File: src/rtl/reg_to_axi_wide_pkg.sv
// Shared types for the Regbus-to-wide-AXI4 bridge: FSM states, AXI encodings,
// lane-index width helper and default bus structs (32-bit Regbus, 64-bit AXI).
package reg_to_axi_wide_pkg;

  typedef enum logic [2:0] {
    IDLE   = 3'd0,
    AR     = 3'd1,
    R_WAIT = 3'd2,
    AWW    = 3'd3,
    B_WAIT = 3'd4,
    DRAIN  = 3'd5
  } state_e;

  localparam logic [3:0] CACHE_MODIFIABLE = 4'b0010;
  localparam logic [1:0] BURST_INCR       = 2'b01;
  localparam logic [1:0] RESP_OKAY        = 2'b00;

  // Lane index is at least one bit wide so equal-width builds still have a legal vector.
  function automatic int unsigned lane_idx_width(input int unsigned reg_dw,
                                                 input int unsigned axi_dw);
    return (axi_dw > reg_dw) ? $clog2(axi_dw / reg_dw) : 1;
  endfunction

  localparam int unsigned DefRegAw  = 32;
  localparam int unsigned DefRegDw  = 32;
  localparam int unsigned DefAxiAw  = 64;
  localparam int unsigned DefAxiDw  = 64;
  localparam int unsigned DefAxiIdw = 4;

  typedef struct packed {
    logic [DefRegAw-1:0]   addr;
    logic                  write;
    logic [DefRegDw-1:0]   wdata;
    logic [DefRegDw/8-1:0] wstrb;
    logic                  valid;
  } reg_req_default_t;

  typedef struct packed {
    logic [DefRegDw-1:0] rdata;
    logic                error;
    logic                ready;
  } reg_rsp_default_t;

  typedef struct packed {
    logic [DefAxiIdw-1:0] id;
    logic [DefAxiAw-1:0]  addr;
    logic [7:0]           len;
    logic [2:0]           size;
    logic [1:0]           burst;
    logic                 lock;
    logic [3:0]           cache;
    logic [2:0]           prot;
    logic [3:0]           qos;
    logic [3:0]           region;
  } axi_ax_default_t;

  typedef struct packed {
    logic [DefAxiDw-1:0]   data;
    logic [DefAxiDw/8-1:0] strb;
    logic                  last;
  } axi_w_default_t;

  typedef struct packed {
    logic [DefAxiIdw-1:0] id;
    logic [1:0]           resp;
  } axi_b_default_t;

  typedef struct packed {
    logic [DefAxiIdw-1:0] id;
    logic [DefAxiDw-1:0]  data;
    logic [1:0]           resp;
    logic                 last;
  } axi_r_default_t;

  typedef struct packed {
    axi_ax_default_t aw;
    logic            aw_valid;
    axi_w_default_t  w;
    logic            w_valid;
    logic            b_ready;
    axi_ax_default_t ar;
    logic            ar_valid;
    logic            r_ready;
  } axi_req_default_t;

  typedef struct packed {
    logic           aw_ready;
    logic           ar_ready;
    logic           w_ready;
    logic           b_valid;
    axi_b_default_t b;
    logic           r_valid;
    axi_r_default_t r;
  } axi_rsp_default_t;

endpackage

File: src/rtl/reg_to_axi_lane_steer.sv
// Combinational lane steering between a narrow Regbus word and a wide AXI beat:
// write data replication, strobe placement and read lane extraction.
module reg_to_axi_lane_steer
  import reg_to_axi_wide_pkg::*;
#(
  parameter int unsigned RegDataWidth = 32,
  parameter int unsigned AxiDataWidth = 64,
  localparam int unsigned Ratio       = AxiDataWidth / RegDataWidth,
  localparam int unsigned LaneW       = lane_idx_width(RegDataWidth, AxiDataWidth),
  localparam int unsigned RegStrbW    = RegDataWidth / 8,
  localparam int unsigned AxiStrbW    = AxiDataWidth / 8
) (
  input  logic [LaneW-1:0]        lane,
  input  logic [RegDataWidth-1:0] reg_wdata,
  input  logic [RegStrbW-1:0]     reg_wstrb,
  input  logic [AxiDataWidth-1:0] axi_rdata,
  output logic [AxiDataWidth-1:0] axi_wdata,
  output logic [AxiStrbW-1:0]     axi_wstrb,
  output logic [RegDataWidth-1:0] reg_rdata
);

  always_comb begin
    axi_wdata = {Ratio{reg_wdata}};
    axi_wstrb = '0;
    reg_rdata = '0;
    for (int unsigned i = 0; i < Ratio; i++) begin
      if (lane == LaneW'(i)) begin
        axi_wstrb[i*RegStrbW +: RegStrbW]   = reg_wstrb;
        reg_rdata                           = axi_rdata[i*RegDataWidth +: RegDataWidth];
      end
    end
  end

endmodule

File: src/rtl/reg_to_axi_wide.sv
// Regbus-to-AXI4 bridge with lane steering onto a wider AXI bus, one transaction in flight.
// Optional response timeout with a DRAIN state is enabled by defining REG_TO_AXI_TIMEOUT_EN.
module reg_to_axi_wide
  import reg_to_axi_wide_pkg::*;
#(
  parameter int unsigned RegAddrWidth  = 32,
  parameter int unsigned RegDataWidth  = 32,
  parameter int unsigned AxiAddrWidth  = 64,
  parameter int unsigned AxiDataWidth  = 64,
  parameter int unsigned AxiIdWidth    = 4,
  parameter int unsigned AxiId         = 0,
  parameter logic [3:0]  AxiCache      = CACHE_MODIFIABLE,
  parameter int unsigned TimeoutCycles = 1024,
  parameter type reg_req_t = reg_req_default_t,
  parameter type reg_rsp_t = reg_rsp_default_t,
  parameter type axi_req_t = axi_req_default_t,
  parameter type axi_rsp_t = axi_rsp_default_t
) (
  input  logic     clk_i,
  input  logic     rst_ni,
  input  reg_req_t reg_req_i,
  output reg_rsp_t reg_rsp_o,
  output axi_req_t axi_req_o,
  input  axi_rsp_t axi_rsp_i,
  output logic     busy_o,
  output logic     timeout_o,
  output state_e   state_o
);

  localparam int unsigned RegOffW = $clog2(RegDataWidth / 8);
  localparam int unsigned LaneW   = lane_idx_width(RegDataWidth, AxiDataWidth);

  state_e                    state_q;
  logic [RegAddrWidth-1:0]   addr_q;
  logic [LaneW-1:0]          lane_q, lane_d;
  logic                      write_q;
  logic [RegDataWidth-1:0]   wdata_q;
  logic [RegDataWidth/8-1:0] wstrb_q;
  logic                      aw_done_q, w_done_q;

  logic ar_valid, aw_valid, w_valid, r_ready, b_ready;
  logic ar_hs, aw_hs, w_hs, r_hs, b_hs, aw_fin, w_fin;
  logic timeout_hit;

  logic [AxiDataWidth-1:0]   axi_wdata;
  logic [AxiDataWidth/8-1:0] axi_wstrb;
  logic [RegDataWidth-1:0]   lane_rdata;

  // Handshake rule on every AXI channel: a transfer happens in the cycle where
  // valid and ready are both high; a raised valid stays high until that cycle.
  assign ar_hs  = ar_valid & axi_rsp_i.ar_ready;
  assign aw_hs  = aw_valid & axi_rsp_i.aw_ready;
  assign w_hs   = w_valid  & axi_rsp_i.w_ready;
  assign r_hs   = r_ready  & axi_rsp_i.r_valid;
  assign b_hs   = b_ready  & axi_rsp_i.b_valid;
  assign aw_fin = aw_done_q | aw_hs;
  assign w_fin  = w_done_q  | w_hs;

  if (AxiDataWidth > RegDataWidth) begin : g_lane
    assign lane_d = LaneW'(reg_req_i.addr >> RegOffW);
  end else begin : g_no_lane
    assign lane_d = '0;
  end

  reg_to_axi_lane_steer #(
    .RegDataWidth (RegDataWidth),
    .AxiDataWidth (AxiDataWidth)
  ) u_lane_steer (
    .lane      (lane_q),
    .reg_wdata (wdata_q),
    .reg_wstrb (wstrb_q),
    .axi_rdata (axi_rsp_i.r.data),
    .axi_wdata (axi_wdata),
    .axi_wstrb (axi_wstrb),
    .reg_rdata (lane_rdata)
  );

`ifdef REG_TO_AXI_TIMEOUT_EN
  localparam int unsigned CntW = (TimeoutCycles > 2) ? $clog2(TimeoutCycles) : 1;

  logic [CntW-1:0] cnt_q;
  logic            ar_done_q;

  always_ff @(posedge clk_i or negedge rst_ni) begin
    if (!rst_ni) begin
      cnt_q <= '0;
    end else if (state_q == IDLE || state_q == DRAIN) begin
      cnt_q <= '0;
    end else begin
      cnt_q <= cnt_q + 1'b1;
    end
  end

  // A response arriving in the expiry cycle still completes normally.
  assign timeout_hit = (cnt_q == CntW'(TimeoutCycles - 1)) &&
                       (state_q != IDLE) && (state_q != DRAIN) &&
                       !(state_q == R_WAIT && r_hs) && !(state_q == B_WAIT && b_hs);
`else
  logic unused_timeout_cfg;
  assign unused_timeout_cfg = (TimeoutCycles == 0);
  assign timeout_hit        = 1'b0;
`endif

  always_ff @(posedge clk_i or negedge rst_ni) begin
    if (!rst_ni) begin
      state_q   <= IDLE;
      addr_q    <= '0;
      lane_q    <= '0;
      write_q   <= 1'b0;
      wdata_q   <= '0;
      wstrb_q   <= '0;
      aw_done_q <= 1'b0;
      w_done_q  <= 1'b0;
`ifdef REG_TO_AXI_TIMEOUT_EN
      ar_done_q <= 1'b0;
`endif
    end else begin
      case (state_q)
        IDLE: begin
          if (reg_req_i.valid) begin
            addr_q  <= reg_req_i.addr;
            lane_q  <= lane_d;
            write_q <= reg_req_i.write;
            wdata_q <= reg_req_i.wdata;
            wstrb_q <= reg_req_i.wstrb;
            state_q <= reg_req_i.write ? AWW : AR;
          end
        end
        AR:     if (ar_hs) state_q <= R_WAIT;
        R_WAIT: if (r_hs)  state_q <= IDLE;
        AWW: begin
          if (aw_fin && w_fin) begin
            state_q   <= B_WAIT;
            aw_done_q <= 1'b0;
            w_done_q  <= 1'b0;
          end else begin
            aw_done_q <= aw_fin;
            w_done_q  <= w_fin;
          end
        end
        B_WAIT: if (b_hs) state_q <= IDLE;
`ifdef REG_TO_AXI_TIMEOUT_EN
        DRAIN: begin
          if (ar_hs) ar_done_q <= 1'b1;
          if (aw_hs) aw_done_q <= 1'b1;
          if (w_hs)  w_done_q  <= 1'b1;
          if (write_q ? b_hs : r_hs) begin
            state_q   <= IDLE;
            ar_done_q <= 1'b0;
            aw_done_q <= 1'b0;
            w_done_q  <= 1'b0;
          end
        end
`endif
        default: state_q <= IDLE;
      endcase
`ifdef REG_TO_AXI_TIMEOUT_EN
      // Remember which address/data beats already went out so DRAIN only finishes the rest.
      if (timeout_hit) begin
        state_q   <= DRAIN;
        ar_done_q <= (state_q == R_WAIT) || ar_hs;
        aw_done_q <= (state_q == B_WAIT) || aw_fin;
        w_done_q  <= (state_q == B_WAIT) || w_fin;
      end
`endif
    end
  end

  always_comb begin
    ar_valid = (state_q == AR);
    r_ready  = (state_q == R_WAIT);
    aw_valid = (state_q == AWW) && !aw_done_q;
    w_valid  = (state_q == AWW) && !w_done_q;
    b_ready  = (state_q == B_WAIT);
`ifdef REG_TO_AXI_TIMEOUT_EN
    if (state_q == DRAIN) begin
      ar_valid = !write_q && !ar_done_q;
      aw_valid = write_q && !aw_done_q;
      w_valid  = write_q && !w_done_q;
      r_ready  = 1'b1;
      b_ready  = 1'b1;
    end
`endif
  end

  always_comb begin
    axi_req_o           = '0;
    axi_req_o.ar.id     = AxiIdWidth'(AxiId);
    axi_req_o.ar.addr   = AxiAddrWidth'(addr_q);
    axi_req_o.ar.size   = 3'(RegOffW);
    axi_req_o.ar.burst  = BURST_INCR;
    axi_req_o.ar.cache  = AxiCache;
    axi_req_o.aw.id     = AxiIdWidth'(AxiId);
    axi_req_o.aw.addr   = AxiAddrWidth'(addr_q);
    axi_req_o.aw.size   = 3'(RegOffW);
    axi_req_o.aw.burst  = BURST_INCR;
    axi_req_o.aw.cache  = AxiCache;
    axi_req_o.w.data    = axi_wdata;
    axi_req_o.w.strb    = axi_wstrb;
    axi_req_o.w.last    = 1'b1;
    axi_req_o.ar_valid  = ar_valid;
    axi_req_o.aw_valid  = aw_valid;
    axi_req_o.w_valid   = w_valid;
    axi_req_o.r_ready   = r_ready;
    axi_req_o.b_ready   = b_ready;
  end

  always_comb begin
    reg_rsp_o = '0;
    if (state_q == R_WAIT && r_hs) begin
      reg_rsp_o.ready = 1'b1;
      reg_rsp_o.rdata = lane_rdata;
      reg_rsp_o.error = (axi_rsp_i.r.resp != RESP_OKAY);
    end
    if (state_q == B_WAIT && b_hs) begin
      reg_rsp_o.ready = 1'b1;
      reg_rsp_o.error = (axi_rsp_i.b.resp != RESP_OKAY);
    end
    if (timeout_hit) begin
      reg_rsp_o.ready = 1'b1;
      reg_rsp_o.error = 1'b1;
      reg_rsp_o.rdata = '0;
    end
  end

  logic unused_rsp;
  assign unused_rsp = ^{axi_rsp_i.r.id, axi_rsp_i.r.last, axi_rsp_i.b.id};

  assign busy_o    = (state_q != IDLE);
  assign timeout_o = timeout_hit;
  assign state_o   = state_q;

endmodule
File: config.mk
export PLATFORM = asap7
export DESIGN_NAME = reg_to_axi_wide
export DESIGN_NICKNAME = d
export VERILOG_FILES = /design/src/rtl/reg_to_axi_wide_pkg.sv /design/src/rtl/reg_to_axi_lane_steer.sv /design/src/rtl/reg_to_axi_wide.sv
export SDC_FILE = /design/constraint.sdc
export NUM_CORES = 1
export LEC_CHECK = 0
export ABC_AREA = 1
export BUFFER_PORTS_ARGS = -buffer_cell BUFx2_ASAP7_75t_R
export CAP_MARGIN = 0
export CELL_PAD_IN_SITES_DETAIL_PLACEMENT = 0
export CELL_PAD_IN_SITES_GLOBAL_PLACEMENT = 1
export CORE_AREA = 0.5 0.5 16.8 17
export CORNER = BC
export CTS_CLUSTER_DIAMETER = 25
export DETAILED_ROUTE_END_ITERATION = 7
export DIE_AREA = 0 0 17.3 17.5
export PLACE_DENSITY = 0.78
export SYNTH_ARGS = -nofsm -noshare
export SYNTH_HDL_FRONTEND = slang
export SYNTH_SLANG_ARGS = --single-unit
File: constraint.sdc
# times in ps, capacitances in fF
create_clock -name clk_i -period 228 [get_ports clk_i]
set_input_delay 34.2 -clock clk_i [delete_from_list [all_inputs] [get_ports clk_i]]
set_output_delay 34.2 -clock clk_i [all_outputs]
set_load 2 [all_outputs]
==> results of run 1 <==
[cells in the mapped netlist]
master         n  area [um2]
AO21x2        19        1.94
NOR3x1         2       0.321
NAND2x2        2       0.292
BUFx6f        14        2.04
DFFASRHQNx1   73        27.7
AND3x1        64        5.60
TIEHIx1        1      0.0437
AND2x2        67        5.86
OAI21x1        3       0.350
OR3x1          1      0.0875
BUFx2        217        15.8
OR2x2          2       0.175
NOR2x2         3       0.437
OA21x2         5       0.510
NAND2x1       12        1.05
AOI22x1        1       0.146
TIELOx1        1      0.0437
NOR2x1        15        1.31
INVx4          1      0.0875
AOI21x1        4       0.467
NAND3x2        1       0.292
INVx1         77        3.37
AO32x1         1       0.117
BUFx3          4       0.350
AO21x1        79        6.91
[sequential cells by signal (all words and copies together), names as in the netlist]
| name | flops |
|---|---|
| state_o | 3 |
| aw_done_q | 1 |
| wstrb_q | 4 |
| w_done_q | 1 |
| addr_q | 32 |
| wdata_q | 32 |
[report_power, final]
part / total [mW] / internal (mW) / switching, mW
clock: 0.326 / 0.135 / 0.191
sequential: 0.888 / 0.797 / 0.0912
combinational: 2.22 / 1.04 / 1.19
[through the flow]
| stage | instances | instance area, um2 | setup TNS [ps] |
|---|---|---|---|
| after detailed placement | 1095 | 94.5 | 0 |
| after CTS | 1122 | 97.4 | -186 |
| after global routing | 1127 | 97.9 | -194 |
| after global placement | 1095 | 94.5 | 0 |
| after floorplan | 872 | 84.2 | 0 |
| final | 1127 | 97.9 | -1.24 |
[cells by family after synthesis]
| logic type | after synthesis | share of synthesized area (%) |
|---|---|---|
| flip-flops | 73 | 36.8 |
| other | 2 | 0.116 |
| buffers and inverters | 313 | 28.8 |
| AND/OR/NAND/NOR | 169 | 20.5 |
| AO/OA/AOI/OAI | 112 | 13.9 |
[worst paths after layout]
check / cells past startpoint / slack, ps / startpoint / to
min in group asynchronous: 2 / 5 / rst_ni / addr_q[25]
max in group asynchronous: 3 / 149 / rst_ni / addr_q[28]
hold / removal: 3 / 4 / reg_req_i[63] / addr_q[25]
setup reg to reg: 7 / 11 / state_o[0] / addr_q[11]
setup / recovery: 5 / -1 / state_o[2] / reg_rsp_o[1]
hold reg to reg: 2 / 47 / w_done_q / aw_done_q
[critical path: cells and delay by family (launching register included)]
family | cells | cell delay [ps]
AO/OA/AOI/OAI | 1 | 23
flip-flops | 1 | 50
buffers and inverters | 1 | 14
AND/OR/NAND/NOR | 3 | 57
[final cells by class]
cell class | instances | area [um2] | share of cell area (%)
Sequential cell | 73 | 27.7 | 28.3
Multi-Input combinational cell | 284 | 26.4 | 26.9
Timing Repair Buffer | 351 | 26.3 | 26.9
Tie cell | 205 | 8.97 | 9.15
Tap cell | 120 | 3.50 | 3.57
Inverter | 78 | 3.47 | 3.54
Clock buffer | 11 | 1.17 | 1.19
Clock inverter | 5 | 0.467 | 0.476
[routing by layer]
layer,track usage (%),share of wire (%),vias to the layer above
M7,0,0,-
M6,0,0,0
M5,3.58,7.8,0
M4,3.92,13,219
M3,13.9,43,586
M2,16.6,36,3115
M1,-,-,2341
[timing repair]
item | 4_1_cts | 5_1_grt
endpoints found under the setup margin | 35 | 37
pin swaps | 3 | 4
gates resized for setup | 13 | 3
hold buffers | 5 | 0
setup buffers | 4 | 5
hold endpoints to repair | 6 | 0
gates cloned | 3 | 0
==> results.toml, run 1 <==
[run_status]
outcome = "finished with violations"
violations = "negative setup slack"

[hold_path]
worstHoldPathType = "primary input to flip-flop"

[place]
dp_slack_ps = 10.3
port_buffers = 323
dp_hpwl_mm = 1.53
routabilityCongestion = 0.577

[detailed_routing]
via_per_inst = 5.56
firstDrtPassIters = 2
wl_m2_um = 733
drt-initial-drc-count = 102
antenna_left = 0
routedWlPerCell_um = 1.78
drc_errors = 0
routed_wl_mm = 2.01
vias = 6261
dr_wl_m3_um = 857
m4_length_um = 263

[logic_synthesis]
avgSynthCellArea_um2 = 0.113
syn_area_um2 = 75.3
synth-seq-cells = 73
ys_types = 25
yosysSeqAreaShare_pct = 36.8
ys_warn_count = 1
netlist_instances = 669

[sta]
timing.final.crit_period_ps = 229
hold_viol_final = 0
skew_ps = 3.60
drv_slew = 0
worst_slack_ps = -1.24
rsz0062_at_grt = "yes"
period_share_pct = 101
hold_slack_ps = 4.17
max_freq_ghz = 4.36
finalSetupViolations = 1
worst_pin_slew_ps = 117
max-slew-margin-rel_pct = 63.4

[floorplanning]
row_count = 60
die_area_um2 = 303
die_w_um = 17.3
core-area_um2 = 263
ioPinCount = 465
chipHeight_um = 17.5
start_util_pct = 28.6

[final_layout]
final_common_cell = "BUFx2"
nFillCells = 1425
nets = 1156
syn2layout_area_growth_pct = 30.1
drive_gt1_share_pct = 46.8
final_cell_mix = "BUFx2, TIELOx1, TIEHIx1, AO21x1, INVx1"
antenna_cells = 0
post-route-util_pct = 37.2

[clock_network]
ctsHtreeMaxLevel = 3
clock_sinks = 73
insertion_delay_ps = 49
numCtsBuffers = 9
clkTransAtPathRegs_ps = 21
cts_tree = "built"
ctsRootBufferMaster = "BUFx4"
clk_path_buf_depth = 2

[global_route]
first_global_vias = 5957
grt_max_degree = 59
grt_pass1_wl_mm = 2.97
grt_usage_pct = 7.66
grt_overflow_total = 0

[critical_path]
critPathSlowestCell = "DFFASRHQNx1"
crit_path_start_kind = "flip-flop"
end_kind = "primary output"
cp_max_fo = 9
required_ps = 194
crit_chain = "NAND2x1, NOR2x2, AND2x6, AO32x1, BUFx3"
crit_type = "flip-flop to primary output"
critPathMaxStageDelay_ps = 50
critPathArrivalTime_ps = 195

[power_and_ir_drop]
p_total_mw = 3.44
p_leak_nw = 47.9
max-vdd-ir-drop_uv = 11400
p_per_area_mw_per_mm2 = 35100

[run]
timing.max_cap.violations = 0
No activity file was read; power rests on OpenSTA's default activity.
==> run 2, diff against run 1 <==
Settings changed: TNS_END_PERCENT set to 20.
==> run 2 against run 1 <==
  * Wire length increased by 0.40%
  * The run still ends with negative setup slack unresolved
  * Largest power group unchanged
  * Sequential power about the same
  * Critical path depth unchanged
==> results.toml, run 2 (synthesis gave the netlist of run 1 again) <==
[critical_path]
crit_type = "flip-flop to primary output"
cp_top_family = "simple AND/OR/NAND/NOR gates"
worstSetupPathDepth = 5
r2r-start = "state_o[0]"
critPathLaunch = "state_o[2]"
rr_worst_depth = 7
critPathMaxStageDelay_ps = 50
critPathArrivalTime_ps = 200
critPathSlowestCell = "DFFASRHQNx1"
crit_path_start_kind = "flip-flop"
endpoint = "reg_rsp_o[3]"
cp_max_fo = 17
r2r_end = "addr_q[11]"
crit_chain = "NAND2x1, NOR2x2, AND2x4, AND2x2, BUFx2"
required_ps = 194
rrSetupSlack_ps = 14
cp_num_buf_inv = 1
end_kind = "primary output"

[clock_network]
cts_tree = "built"
clock_sinks = 73
clk_path_buf_depth = 2
ctsRootBufferMaster = "BUFx4"
numCtsBuffers = 9
clkTransAtPathRegs_ps = 22
insertion_delay_ps = 49
ctsHtreeMaxLevel = 3

[floorplanning]
chipHeight_um = 17.5
die_w_um = 17.3
core-area_um2 = 263
die_area_um2 = 303
start_util_pct = 28.6
ioPinCount = 465
row_count = 60

[sta]
skew_ps = 3.48
timing.final.crit_period_ps = 234
period_share_pct = 103
max_freq_ghz = 4.27
rsz0062_at_grt = "yes"
finalSetupViolations = 19
max-slew-margin-rel_pct = 63.6
worst_pin_slew_ps = 116
worst_slack_ps = -6.36
drv_slew = 0
hold_slack_ps = 3.41
hold_viol_final = 0

[detailed_routing]
drt-initial-drc-count = 101
routedWlPerCell_um = 1.79
antenna_left = 0
drc_errors = 0
vias = 6257
routed_wl_mm = 2.02
firstDrtPassIters = 2
via_per_inst = 5.54

[power_and_ir_drop]
p_per_area_mw_per_mm2 = 35200
p_leak_nw = 48.4
max-vdd-ir-drop_uv = 11500

[final_layout]
syn2layout_area_growth_pct = 30.7
antenna_cells = 0
fin_cells = 1130
nFillCells = 1428
final_common_cell = "BUFx2"
reg_top3 = "addr_q x32, wdata_q x32, wstrb_q x4"
final_cell_mix = "BUFx2, TIELOx1, TIEHIx1, AO21x1, INVx1"
nets = 1159
drive_gt1_share_pct = 46.9

[run_status]
violations = "negative setup slack"
outcome = "finished with violations"

[place]
dp_cells = 1095
routabilityCongestion = 0.577
dp_hpwl_mm = 1.53
port_buffers = 323

[global_route]
grt_overflow_total = 0
grt_usage_pct = 7.52
grt_max_degree = 59
grt_pass1_wl_mm = 2.93
first_global_vias = 5937

[hold_path]
worstHoldPathType = "primary input to flip-flop"

[run]
timing.max_cap.violations = 0
-- run 2: cell count changes in the layout (fill, tap and decap cells not counted), sizes merged --
cell,change
BUF,+2
AND2,+1
-- run 2: per-layer routing --
layer  global-route usage, %  routed length, um  vias to the layer above
M3                      13.6                860                      596
M7                         0                  0                        -
M2                      16.2                740                     3094
M4                      3.90                260                      219
M1                         -                  -                     2348
M5                      3.58                156                        0
M6                         0                  0                        0
-- run 2: worst min-delay path: stages --
cell    delay (ps)
BUFx2           10
AND3x1          11
AO21x1          12
-- run 2: worst min path at each step --
| stage | from | endpoint | slack (ps) | depth (start not counted) |
|---|---|---|---|---|
| floorplan | rst_ni | addr_q[0] | 17 | 0 |
| global placement | w_done_q | aw_done_q | 49 | 2 |
| detailed placement | w_done_q | aw_done_q | 50 | 2 |
| CTS | reg_req_i[63] | addr_q[25] | 3 | 3 |
| global route | reg_req_i[41] | addr_q[3] | 0.02 | 3 |
| finish | reg_req_i[41] | addr_q[3] | 3 | 3 |
-- run 2: what timing repair did --
action / CTS / global route
hold buffers: 5 / 0
gates cloned: 2 / 2
setup endpoints to repair: 35 / 42
resized for setup: 13 / 9
setup buffers: 2 / 9
pin swaps: 2 / 7
endpoints found under the hold margin: 6 / 0
-- run 2: metrics by stage --
step | utilization [%] | TNS [ps] | cell area, um2 | total power, mW | setup WS, ps
after floorplan | - | 0 | 84.2 | 2.65 | 38.2
after global placement | 35.9 | 0 | 94.5 | 3.05 | 11.7
after detailed placement | 35.9 | 0 | 94.5 | 3.06 | 10.3
after CTS | 36.9 | -194 | 97.1 | 3.42 | -10.4
after global routing | 37.4 | -359 | 98.4 | 3.61 | -15.6
final | 37.4 | -103 | 98.4 | 3.47 | -6.36
-- run 2: report_power, final --
group	switching (mW)	internal (mW)	total, mW
logic	1.19	1.06	2.25
registers	0.0914	0.797	0.888
clock network	0.191	0.135	0.326
total	1.48	1.99	3.47
-- run 2: cell type report --
class	instances	area [um2]	area share [%]
sequential	73	27.7	28.1
clock inverter	5	0.467	0.474
inverter	78	3.47	3.53
tie	205	8.97	9.11
clock buffer	11	1.17	1.19
timing repair buffer	353	26.7	27.1
tap	120	3.50	3.56
multi-input combinational	285	26.5	27.0
